[config.mk]
export PLATFORM = ihp-sg13g2
export DESIGN_NAME = v810_busarb
export DESIGN_NICKNAME = d
export VERILOG_FILES = /design/src/rtl/v810_busarb.sv
export SDC_FILE = /design/constraint.sdc
export NUM_CORES = 1
export LEC_CHECK = 0
export BUFFER_PORTS_ARGS = -buffer_cell sg13g2_buf_2
export CAP_MARGIN = 20
export CORE_ASPECT_RATIO = 1.5
export CORE_MARGIN = 20
export CORE_UTILIZATION = 35
export DETAILED_ROUTE_END_ITERATION = 6
export GPL_TIMING_DRIVEN = 0
export SYNTH_ARGS = -nofsm -noshare
export SYNTH_HDL_FRONTEND = slang
export SYNTH_SLANG_ARGS = --single-unit
[constraint.sdc]
create_clock -name CLK -period 3 [get_ports CLK]
set_input_delay 0.45 -clock CLK [delete_from_list [all_inputs] [get_ports CLK]]
set_output_delay 0.45 -clock CLK [all_outputs]
set_load 0.1 [all_outputs]
[src/rtl/v810_busarb.sv]
// v810_busarb: arbitrates NCH requester channels onto the single external
// V810 bus and runs the BCYSTn/READYn bus cycle, including SZRQn half-word
// sizing with an automatic second cycle for the upper half.
// Optional feature macro: V810_BUSARB_ROUND_ROBIN_EN selects round-robin
// arbitration; when undefined, the lowest-index requester wins.
module v810_busarb #(
    parameter int NCH = 2
) (
    input  logic              CLK,
    input  logic              RESn,
    input  logic              CE,
    input  logic [NCH-1:0]    CH_REQ,
    input  logic [NCH*32-1:0] CH_A,
    input  logic [NCH*32-1:0] CH_DO,
    input  logic [NCH*4-1:0]  CH_BE,
    input  logic [NCH-1:0]    CH_WR,
    input  logic [NCH-1:0]    CH_MRQ,
    input  logic [NCH*2-1:0]  CH_ST,
    output logic [NCH-1:0]    CH_ACK,
    output logic [31:0]       CH_DI,
    output logic [31:0]       A,
    input  logic [31:0]       D_I,
    output logic [31:0]       D_O,
    output logic [3:0]        BEn,
    output logic [1:0]        ST,
    output logic              DAn,
    output logic              MRQn,
    output logic              RW,
    output logic              BCYSTn,
    input  logic              READYn,
    input  logic              SZRQn
);

    localparam int GW = (NCH > 1) ? $clog2(NCH) : 1;

    typedef enum logic [1:0] {IDLE, T1, T2, DONE} state_t;

    state_t         state, state_n;
    logic [GW-1:0]  grant, grant_n;
    logic [1:0]     be_hi, be_hi_n;
    logic           upper, upper_n;

    logic [31:0]    a_n, d_o_n, ch_di_n;
    logic [3:0]     ben_n;
    logic [1:0]     st_n;
    logic           dan_n, mrqn_n, rw_n, bcystn_n;
    logic [NCH-1:0] ack_n;

    logic           req_any;
    logic [GW-1:0]  win;
    logic [31:0]    sel_a, sel_do;
    logic [3:0]     sel_be;
    logic           sel_wr, sel_mrq;
    logic [1:0]     sel_st;

    assign req_any = |CH_REQ;

`ifdef V810_BUSARB_ROUND_ROBIN_EN
    logic [GW-1:0]    rr_ptr, rr_ptr_n;
    logic [2*NCH-1:0] req_rot;
    logic             rr_found;
    int               rr_idx;
    int               rr_nxt;

    // Round-robin pick: rotate requests so the search starts at rr_ptr
    always_comb begin
        req_rot  = {CH_REQ, CH_REQ} >> rr_ptr;
        win      = '0;
        rr_found = 1'b0;
        rr_idx   = 0;
        for (int k = 0; k < NCH; k++) begin
            if (!rr_found && req_rot[k]) begin
                rr_idx = int'(rr_ptr) + k;
                if (rr_idx >= NCH) rr_idx = rr_idx - NCH;
                win      = GW'(rr_idx);
                rr_found = 1'b1;
            end
        end
    end

    // Next search start is the channel after the one granted this cycle
    always_comb begin
        rr_ptr_n = rr_ptr;
        rr_nxt   = 0;
        if (state == IDLE && req_any) begin
            rr_nxt = int'(win) + 1;
            if (rr_nxt >= NCH) rr_nxt = 0;
            rr_ptr_n = GW'(rr_nxt);
        end
    end

    // Round-robin pointer register
    always_ff @(posedge CLK) begin
        if (!RESn)
            rr_ptr <= '0;
        else if (CE)
            rr_ptr <= rr_ptr_n;
    end
`else
    // Fixed priority: lowest-index requesting channel wins
    always_comb begin
        win = '0;
        for (int i = NCH - 1; i >= 0; i--) begin
            if (CH_REQ[i]) win = GW'(i);
        end
    end
`endif

    // Route the winning channel's request fields
    always_comb begin
        sel_a   = '0;
        sel_do  = '0;
        sel_be  = '0;
        sel_wr  = 1'b0;
        sel_mrq = 1'b0;
        sel_st  = '0;
        for (int i = 0; i < NCH; i++) begin
            if (win == GW'(i)) begin
                sel_a   = CH_A[32*i +: 32];
                sel_do  = CH_DO[32*i +: 32];
                sel_be  = CH_BE[4*i +: 4];
                sel_wr  = CH_WR[i];
                sel_mrq = CH_MRQ[i];
                sel_st  = CH_ST[2*i +: 2];
            end
        end
    end

    // Bus cycle sequencing and next values of every registered output
    always_comb begin
        state_n  = state;
        grant_n  = grant;
        be_hi_n  = be_hi;
        upper_n  = upper;
        a_n      = A;
        d_o_n    = D_O;
        ben_n    = BEn;
        st_n     = ST;
        dan_n    = DAn;
        mrqn_n   = MRQn;
        rw_n     = RW;
        bcystn_n = BCYSTn;
        ack_n    = '0;
        ch_di_n  = CH_DI;

        case (state)
            IDLE: begin
                if (req_any) begin
                    grant_n = win;
                    be_hi_n = sel_be[3:2];
                    if (sel_be == 4'h0) begin
                        // Nothing to transfer: acknowledge without a bus cycle
                        state_n = DONE;
                        ch_di_n = '0;
                        for (int i = 0; i < NCH; i++) begin
                            if (win == GW'(i)) ack_n[i] = 1'b1;
                        end
                    end else begin
                        a_n = sel_a;
                        if (sel_be[1:0] == 2'b00) a_n[1] = 1'b1;
                        upper_n  = (sel_be[1:0] == 2'b00);
                        d_o_n    = sel_do;
                        ben_n    = ~sel_be;
                        rw_n     = ~sel_wr;
                        mrqn_n   = ~sel_mrq;
                        st_n     = sel_st;
                        dan_n    = 1'b0;
                        bcystn_n = 1'b0;
                        state_n  = T1;
                    end
                end
            end
            T1: begin
                bcystn_n = 1'b1;
                state_n  = T2;
            end
            T2: begin
                if (!READYn) begin
                    if (RW) begin
                        for (int l = 0; l < 4; l++) begin
                            if (!BEn[l]) ch_di_n[8*l +: 8] = D_I[8*l +: 8];
                        end
                    end
                    if (!SZRQn && !upper && (be_hi != 2'b00)) begin
                        // Device is 16 bits wide: repeat for the upper half-word
                        a_n[1]   = 1'b1;
                        ben_n    = {~be_hi, 2'b11};
                        bcystn_n = 1'b0;
                        upper_n  = 1'b1;
                        state_n  = T1;
                    end else begin
                        dan_n   = 1'b1;
                        mrqn_n  = 1'b1;
                        ben_n   = 4'hF;
                        state_n = DONE;
                        for (int i = 0; i < NCH; i++) begin
                            if (grant == GW'(i)) ack_n[i] = 1'b1;
                        end
                    end
                end
            end
            DONE: begin
                dan_n   = 1'b1;
                mrqn_n  = 1'b1;
                ben_n   = 4'hF;
                state_n = IDLE;
            end
            default: state_n = IDLE;
        endcase
    end

    // State and output registers; reset wins over CE
    always_ff @(posedge CLK) begin
        if (!RESn) begin
            state  <= IDLE;
            grant  <= '0;
            be_hi  <= '0;
            upper  <= 1'b0;
            A      <= '0;
            D_O    <= '0;
            BEn    <= 4'hF;
            ST     <= 2'b00;
            DAn    <= 1'b1;
            MRQn   <= 1'b1;
            RW     <= 1'b1;
            BCYSTn <= 1'b1;
            CH_ACK <= '0;
            CH_DI  <= '0;
        end else if (CE) begin
            state  <= state_n;
            grant  <= grant_n;
            be_hi  <= be_hi_n;
            upper  <= upper_n;
            A      <= a_n;
            D_O    <= d_o_n;
            BEn    <= ben_n;
            ST     <= st_n;
            DAn    <= dan_n;
            MRQn   <= mrqn_n;
            RW     <= rw_n;
            BCYSTn <= bcystn_n;
            CH_ACK <= ack_n;
            CH_DI  <= ch_di_n;
        end
    end

endmodule

==> results.json, run 1 <==
{
  "cp-start-kind": "flip-flop",
  "synthTopCellsByCount": "dfrbpq_1, mux2_1, nand2b_1, and2_1, a21oi_2",
  "hold_viol_final": 0,
  "violations": "fanout limit",
  "drv_slew": 0,
  "synth_comb_area_leader": "simple AND/OR/NAND/NOR gates",
  "first_pass_iters": 4,
  "grt_max_degree": 17,
  "criticalPathCategory": "reg -> reg",
  "layout_setup_ws_ps": 483.1,
  "peakVddDrop_mv": 8.549,
  "clock_latency_ps": 360,
  "endpoint_kind": "flip-flop",
  "power_density_nw_per_um2": 305.1,
  "wl_per_cell_microns": 28.34,
  "synth.avg_cell_area_sq_um": 18.47,
  "fmax_mhz": 397.3,
  "synth_area_sq_um": 12040,
  "grt_use_total_pct": 8.584,
  "setup_viol": 0,
  "grt-ovfl-total": 0,
  "drt_iter0_markers": 187,
  "clock_path_buffers": 3,
  "fp.dieW_microns": 191.5,
  "max_cap_violations": 0,
  "cts.sinks": 114,
  "globalplace.congestion": 0.6179,
  "period_share_pct": 83.90,
  "grt_pass1_wl_mm": 48.27,
  "clock_skew_ps": 4.270,
  "rsz0062_at_grt": "no",
  "nWellTaps": 0,
  "ctsResizeCount": 0,
  "start_util_pct": 35.71,
  "wl_mm": 32.84,
  "rows": 59,
  "h-tree-depth": 5,
  "relSlewSlack_pct": 83.27,
  "viasPerCell": 5.049,
  "synth-simple-area-share_pct": 21.12,
  "critical_path_arrival_ps": 2740,
  "io_pins": 291,
  "worst_pin_slew_ps": 419.4,
  "yosysUniqueCellTypes": 31,
  "p_leak_nw": 1143,
  "cp_max_fo": 8,
  "synthCells": 652,
  "cts_setup_buffers": 0,
  "synth_area_leader_cell": "dfrbpq_1",
  "tns_ps": 0,
  "yosys.area_share.xor_xnor_pct": 0,
  "fin_crit_ps": 2517,
  "ctsRootBufferMaster": "buf_8",
  "synth_compound_area_share_pct": 9.114,
  "holdBufCountCts": 0,
  "placed_area_sq_um": 15790,
  "fanout_violations": 1,
  "hpwl_mm": 27.26,
  "worstPathRequired_ps": 3230,
  "fin_nets": 1330,
  "status": "finished with violations",
  "floorplan.die.height_microns": 267.2,
  "drc_errors": 0,
  "fin_area_sq_um": 17370,
  "fin_hold_ws_ps": 288.5,
  "min_path_type": "reg -> reg",
  "ys_ff_latch": 114,
  "ys_warn_count": 1,
  "final_antenna_net_count": 0,
  "vias": 5852,
  "place_ws_ps": 242.6,
  "yosysSeqAreaShare_pct": 46.38,
  "layout-drive-gt1-share_pct": 39.00,
  "coreArea_sq_um": 33720,
  "cts_tree": "done",
  "synth_top_area_share_pct": 46.38,
  "cts_buffers": 49,
  "grt_pass1_vias": 6449,
  "clk_pin_slew_ps": 20,
  "dieArea_sq_um": 51150,
  "yosys-top-cells-area": "dfrbpq_1, mux2_1, nand2b_1",
  "n_fill_cell": 1977,
  "antenna_found_initial": 0,
  "synth_mux_area_share_pct": 16.12,
  "synthToLayoutAreaGrowth_pct": 44.24,
  "power.total_mw": 5.299,
  "io_buffers": 289,
  "n_antenna_cell": 0,
  "synthFlopType": "dfrbpq_1",
  "synth_most_common_cell": "dfrbpq_1"
}
==> critical path: stages (launching register included) <==
cell and delay, ps:
dfrbpq_1 180, buf_8 70, buf_1 150, nor2_2 150, nand3_1 100, buf_2 130, a21oi_2 80, buf_8 90
buf_1 340, buf_16 170, buf_1 330, buf_16 170, buf_1 240, nand2_2 90, a21oi_2 80
==> metrics by stage <==
| step | instances | utilization [%] |
|---|---|---|
| floorplan | 765 | - |
| global placement | 1054 | 45.92 |
| detailed placement | 1096 | 46.82 |
| CTS | 1159 | 51.51 |
| global route | 1159 | 51.51 |
| finish | 1159 | 51.51 |
==> state kept, by name, indices dropped and copies added (netlist names) <==
name,count
D_O,32
RW,1
A,32
BCYSTn,1
BEn,4
ST,2
CH_DI,32
MRQn,1
upper,1
DAn,1
grant,1
state,2
CH_ACK,2
be_hi,2
==> final timing paths <==
path | startpoint | to | slack [ps] | cells after the start
max | state[0] | A[25] | 480 | 14
min | A[1] | A[1] | 290 | 2
max reg2reg | state[0] | A[25] | 480 | 14
min reg2reg | A[1] | A[1] | 290 | 2
==> area by class of cell <==
class / count / area [sq um] / share of cell area (%)
Sequential cell: 114 / 5585 / 32.15
Buffer: 53 / 843.7 / 4.857
Multi-Input combinational cell: 480 / 5583 / 32.14
Timing Repair Buffer: 331 / 2927 / 16.85
Tie cell: 114 / 827.4 / 4.763
Inverter: 4 / 23.59 / 0.1358
Clock inverter: 14 / 76.20 / 0.4387
Clock buffer: 49 / 1504 / 8.660
==> layer usage <==
layer   wire length (microns)  vias to the layer above  track usage (%)
Metal1                      -                     3165                -
Metal2                  16660                     2637            20.31
Metal3                  15720                       50            14.56
Metal4                    458                        0                0
Metal5                      0                        -                0
==> cells by family (layout without fill, tap and decap cells) <==
| logic type | count (synthesis) | after routing |
|---|---|---|
| AOI/OAI and AO/OA | 93 | 93 |
| muxes | 107 | 107 |
| and+or+nand+nor | 280 | 280 |
| DFF | 114 | 114 |
| buffers and inverters | 57 | 451 |
| other | 1 | 114 |
==> cells in the final DEF, fill, tap and decap left out, drive strengths merged <==
cell / count
and4: 1
nand3b: 3
or2: 4
tiehi: 114
nor2b: 7
buf: 433
nand2b: 75
o21ai: 7
nor2: 21
a21o: 2
a221oi: 2
or3: 1
inv: 18
nand4: 4
a21oi: 78
dfrbpq: 114
mux2: 107
nand2: 78
a22oi: 4
nand3: 14
and2: 68
nor3: 4
==> report_power, final <==
part	switching, mW	total, mW	internal, mW
sequential	0.0279	2.19	2.16
combinational	0.539	0.880	0.341
clock	0.641	2.23	1.59
Note: power is estimated with default switching activity, not from simulation.
==> inputs of run 2 (changes only) <==
Settings changed: ABC_AREA set to 1.
Clock period 3 ns to 2 ns, I/O delays scaled along.
==> run 2 against run 1 <==
Compared with the run above: the flow still finishes with violations (fanout limit); clock-buffer cell count unchanged; die area down 4.9%; hold slack got worse by 140 ps.
==> results.json, run 2 <==
{
  "worstPathRequired_ps": 2230,
  "clock_latency_ps": 360,
  "globalplace.congestion": 0.6264,
  "io_pins": 291,
  "hpwl_mm": 28.37,
  "layout_common_cells": "buf_2, a21oi_1, dfrbpq_1, tiehi, nor2b_1",
  "synthToLayoutAreaGrowth_pct": 48.11,
  "worst_pin_slew_ps": 240.3,
  "p_int_mw": 6.378,
  "peakVddDrop_mv": 7.587,
  "coreArea_sq_um": 31540,
  "synthFlopType": "dfrbpq_1",
  "ys_ff_latch": 114,
  "criticalPathCategory": "reg -> reg",
  "first_pass_iters": 4,
  "layout_setup_ws_ps": 196.3,
  "fin_nets": 1427,
  "viasPerCell": 5.270,
  "grt_use_total_pct": 9.495,
  "cts_setup_buffers": 0,
  "p_sw_share_pct": 28.24,
  "crit_path_frequent_cell": "buf_8",
  "rows": 57,
  "io_buffers": 289,
  "tns_ps": 0,
  "drt_iter0_markers": 301,
  "drv_slew": 0,
  "crit_slowest_cell": "dfrbpq_1",
  "fmax_mhz": 554.4,
  "crit_buf_inv": 10,
  "status": "finished with violations",
  "slowest_delay_ps": 180,
  "endpoint_kind": "flip-flop",
  "holdPathStages": 3,
  "cp-start-kind": "flip-flop",
  "floorplan.die.height_microns": 260.3,
  "drc_errors": 0,
  "power_density_nw_per_um2": 529.7,
  "cts_tree": "done",
  "p_seq_share_pct": 39.4,
  "period_share_pct": 90.18,
  "top_regs": "A: 32 flops, CH_DI: 32 flops, D_O: 32 flops",
  "path_depth": 15,
  "synth_area_sq_um": 11330,
  "ys_warn_count": 1,
  "cts_buffers": 49,
  "grt_pass1_vias": 6906,
  "cts.sinks": 114,
  "fin_crit_ps": 1804,
  "synthCells": 733,
  "hold_viol_final": 0,
  "antenna_found_initial": 0,
  "relSlewSlack_pct": 90.42,
  "place_ws_ps": -137.8,
  "wl_per_cell_microns": 27.61,
  "synth_most_common_cell": "a21oi_1",
  "p_clk_share_pct": 37.9,
  "p_leak_nw": 1030,
  "yosysUniqueCellTypes": 26,
  "final_antenna_net_count": 0,
  "ctsRootBufferMaster": "buf_8",
  "max_cap_violations": 0,
  "h-tree-depth": 5,
  "power.total_mw": 8.888,
  "fanout_violations": 1,
  "combPwrFrac_pct": 22.7,
  "cp_top_family": "buffers and inverters",
  "cp_max_fo": 8,
  "n_antenna_cell": 0,
  "clock_path_buffers": 3,
  "yosysSeqAreaShare_pct": 49.30,
  "clk_pin_slew_ps": 20,
  "setup_viol": 0,
  "rsz0062_at_grt": "no",
  "grt_max_degree": 17,
  "cp_cell_sequence": "buf_8, buf_2, inv_8, nand2_1, inv_2, nand3_1, buf_4, a21oi_2, buf_4, buf_8, buf_2, buf_8, buf_1, o21ai_1, a21oi_1",
  "dieArea_sq_um": 48660,
  "synth_area_leader_cell": "dfrbpq_1",
  "clock_skew_ps": 3.956,
  "start_util_pct": 35.92,
  "violations": "fanout limit",
  "holdBufCountCts": 0,
  "fp.dieW_microns": 186.9,
  "final_common_cell": "buf_2",
  "min_path_type": "in -> reg",
  "p_sw_mw": 2.510,
  "nWellTaps": 0,
  "vias": 6619,
  "r2r_cells": 15,
  "synthTopCellsByCount": "a21oi_1, dfrbpq_1, nor2b_1, nand2_1, o21ai_1",
  "yosys-top-cells-area": "dfrbpq_1, a21oi_1, nor2b_1",
  "layout-drive-gt1-share_pct": 34.00,
  "wl_mm": 34.68,
  "grt_pass1_wl_mm": 50.71,
  "finish.utilization_pct": 53.20,
  "critical_path_arrival_ps": 2040,
  "grt-ovfl-total": 0,
  "synth_top_area_share_pct": 49.30,
  "synth.avg_cell_area_sq_um": 15.46
}
run 2: cell count changes after synthesis, moves of 56 or more:
cell | previous run | this run
o21ai_1 | 7 | 75
and2_1 | 68 | 1
mux2_1 | 107 | 0
nand2b_1 | 75 | 7
a21oi_1 | 36 | 139
nor2b_1 | 6 | 97
nand2_1 | 38 | 94
run 2: per-stage QoR:
step           hold WS (ps)  cells  instance area, sq um
2_1_floorplan         277.7    846                 12150
3_3_place_gp          279.4   1135                 14770
3_5_place_dp          284.3   1193                 15190
4_1_cts               124.0   1256                 16770
5_1_grt               128.5   1256                 16780
6_report              149.0   1256                 16780
run 2: power groups by stage:
| stage | sequential (mW) | clock, mW | combinational (mW) |
|---|---|---|---|
| after CTS | 3.51 | 3.39 | 2.02 |
| after global placement | 3.52 | 0 | 1.95 |
| after detailed placement | 3.53 | 0 | 2.01 |
| after floorplan | 4.33 | 0 | 0.643 |
| after global routing | 3.52 | 3.52 | 2.15 |
| final | 3.50 | 3.37 | 2.02 |
run 2: cells by family (layout without fill, tap and decap cells):
logic type	count (synthesis)	in the layout	share of synthesized area, %
xor+xnor	1	1	0.1281
compound gates	217	217	17.46
simple gates	321	321	25.34
buf+inv	79	489	7.719
other cells	1	114	0.06406
flops	114	114	49.30
run 2: what timing repair did:
action	4_1_cts	5_1_grt
hold endpoints to repair	0	0
setup endpoints to repair	20	53
gates resized for setup	1	3
run 2: layer usage:
metal	vias to the layer above	wire [microns]	global-route usage (%)
Metal5	-	0	0
Metal4	0	852	0.06253
Metal3	130	16130	15.81
Metal2	2986	17700	22.67
Metal1	3503	-	-
run 2: path summary, 6_finish.rpt:
| kind | to | slack (ps) | start |
|---|---|---|---|
| hold reg to reg | BCYSTn | 290 | BCYSTn |
| setup / recovery | A[30] | 200 | state[1] |
| hold / removal | A[31] | 150 | CH_A[31] |
| setup reg to reg | A[30] | 200 | state[1] |
run 2: worst reg2reg max path, delay by kind of cell, from the launching register on:
family          cells  stage delay (ps)
buf+inv            10             1130
compound gates      3              230
flops               1              180
simple gates        2              160
run 2: area by class of cell:
class | count | area (sq um)
clock inverters | 14 | 76.20
tie cells | 114 | 827.4
multi-input cells | 539 | 4863
fillers | 1869 | 14760
inverters | 18 | 127.0
plain buffers | 61 | 747.5
clock buffers | 49 | 1504
flip-flops and latches | 114 | 5585
repair buffers | 347 | 3050
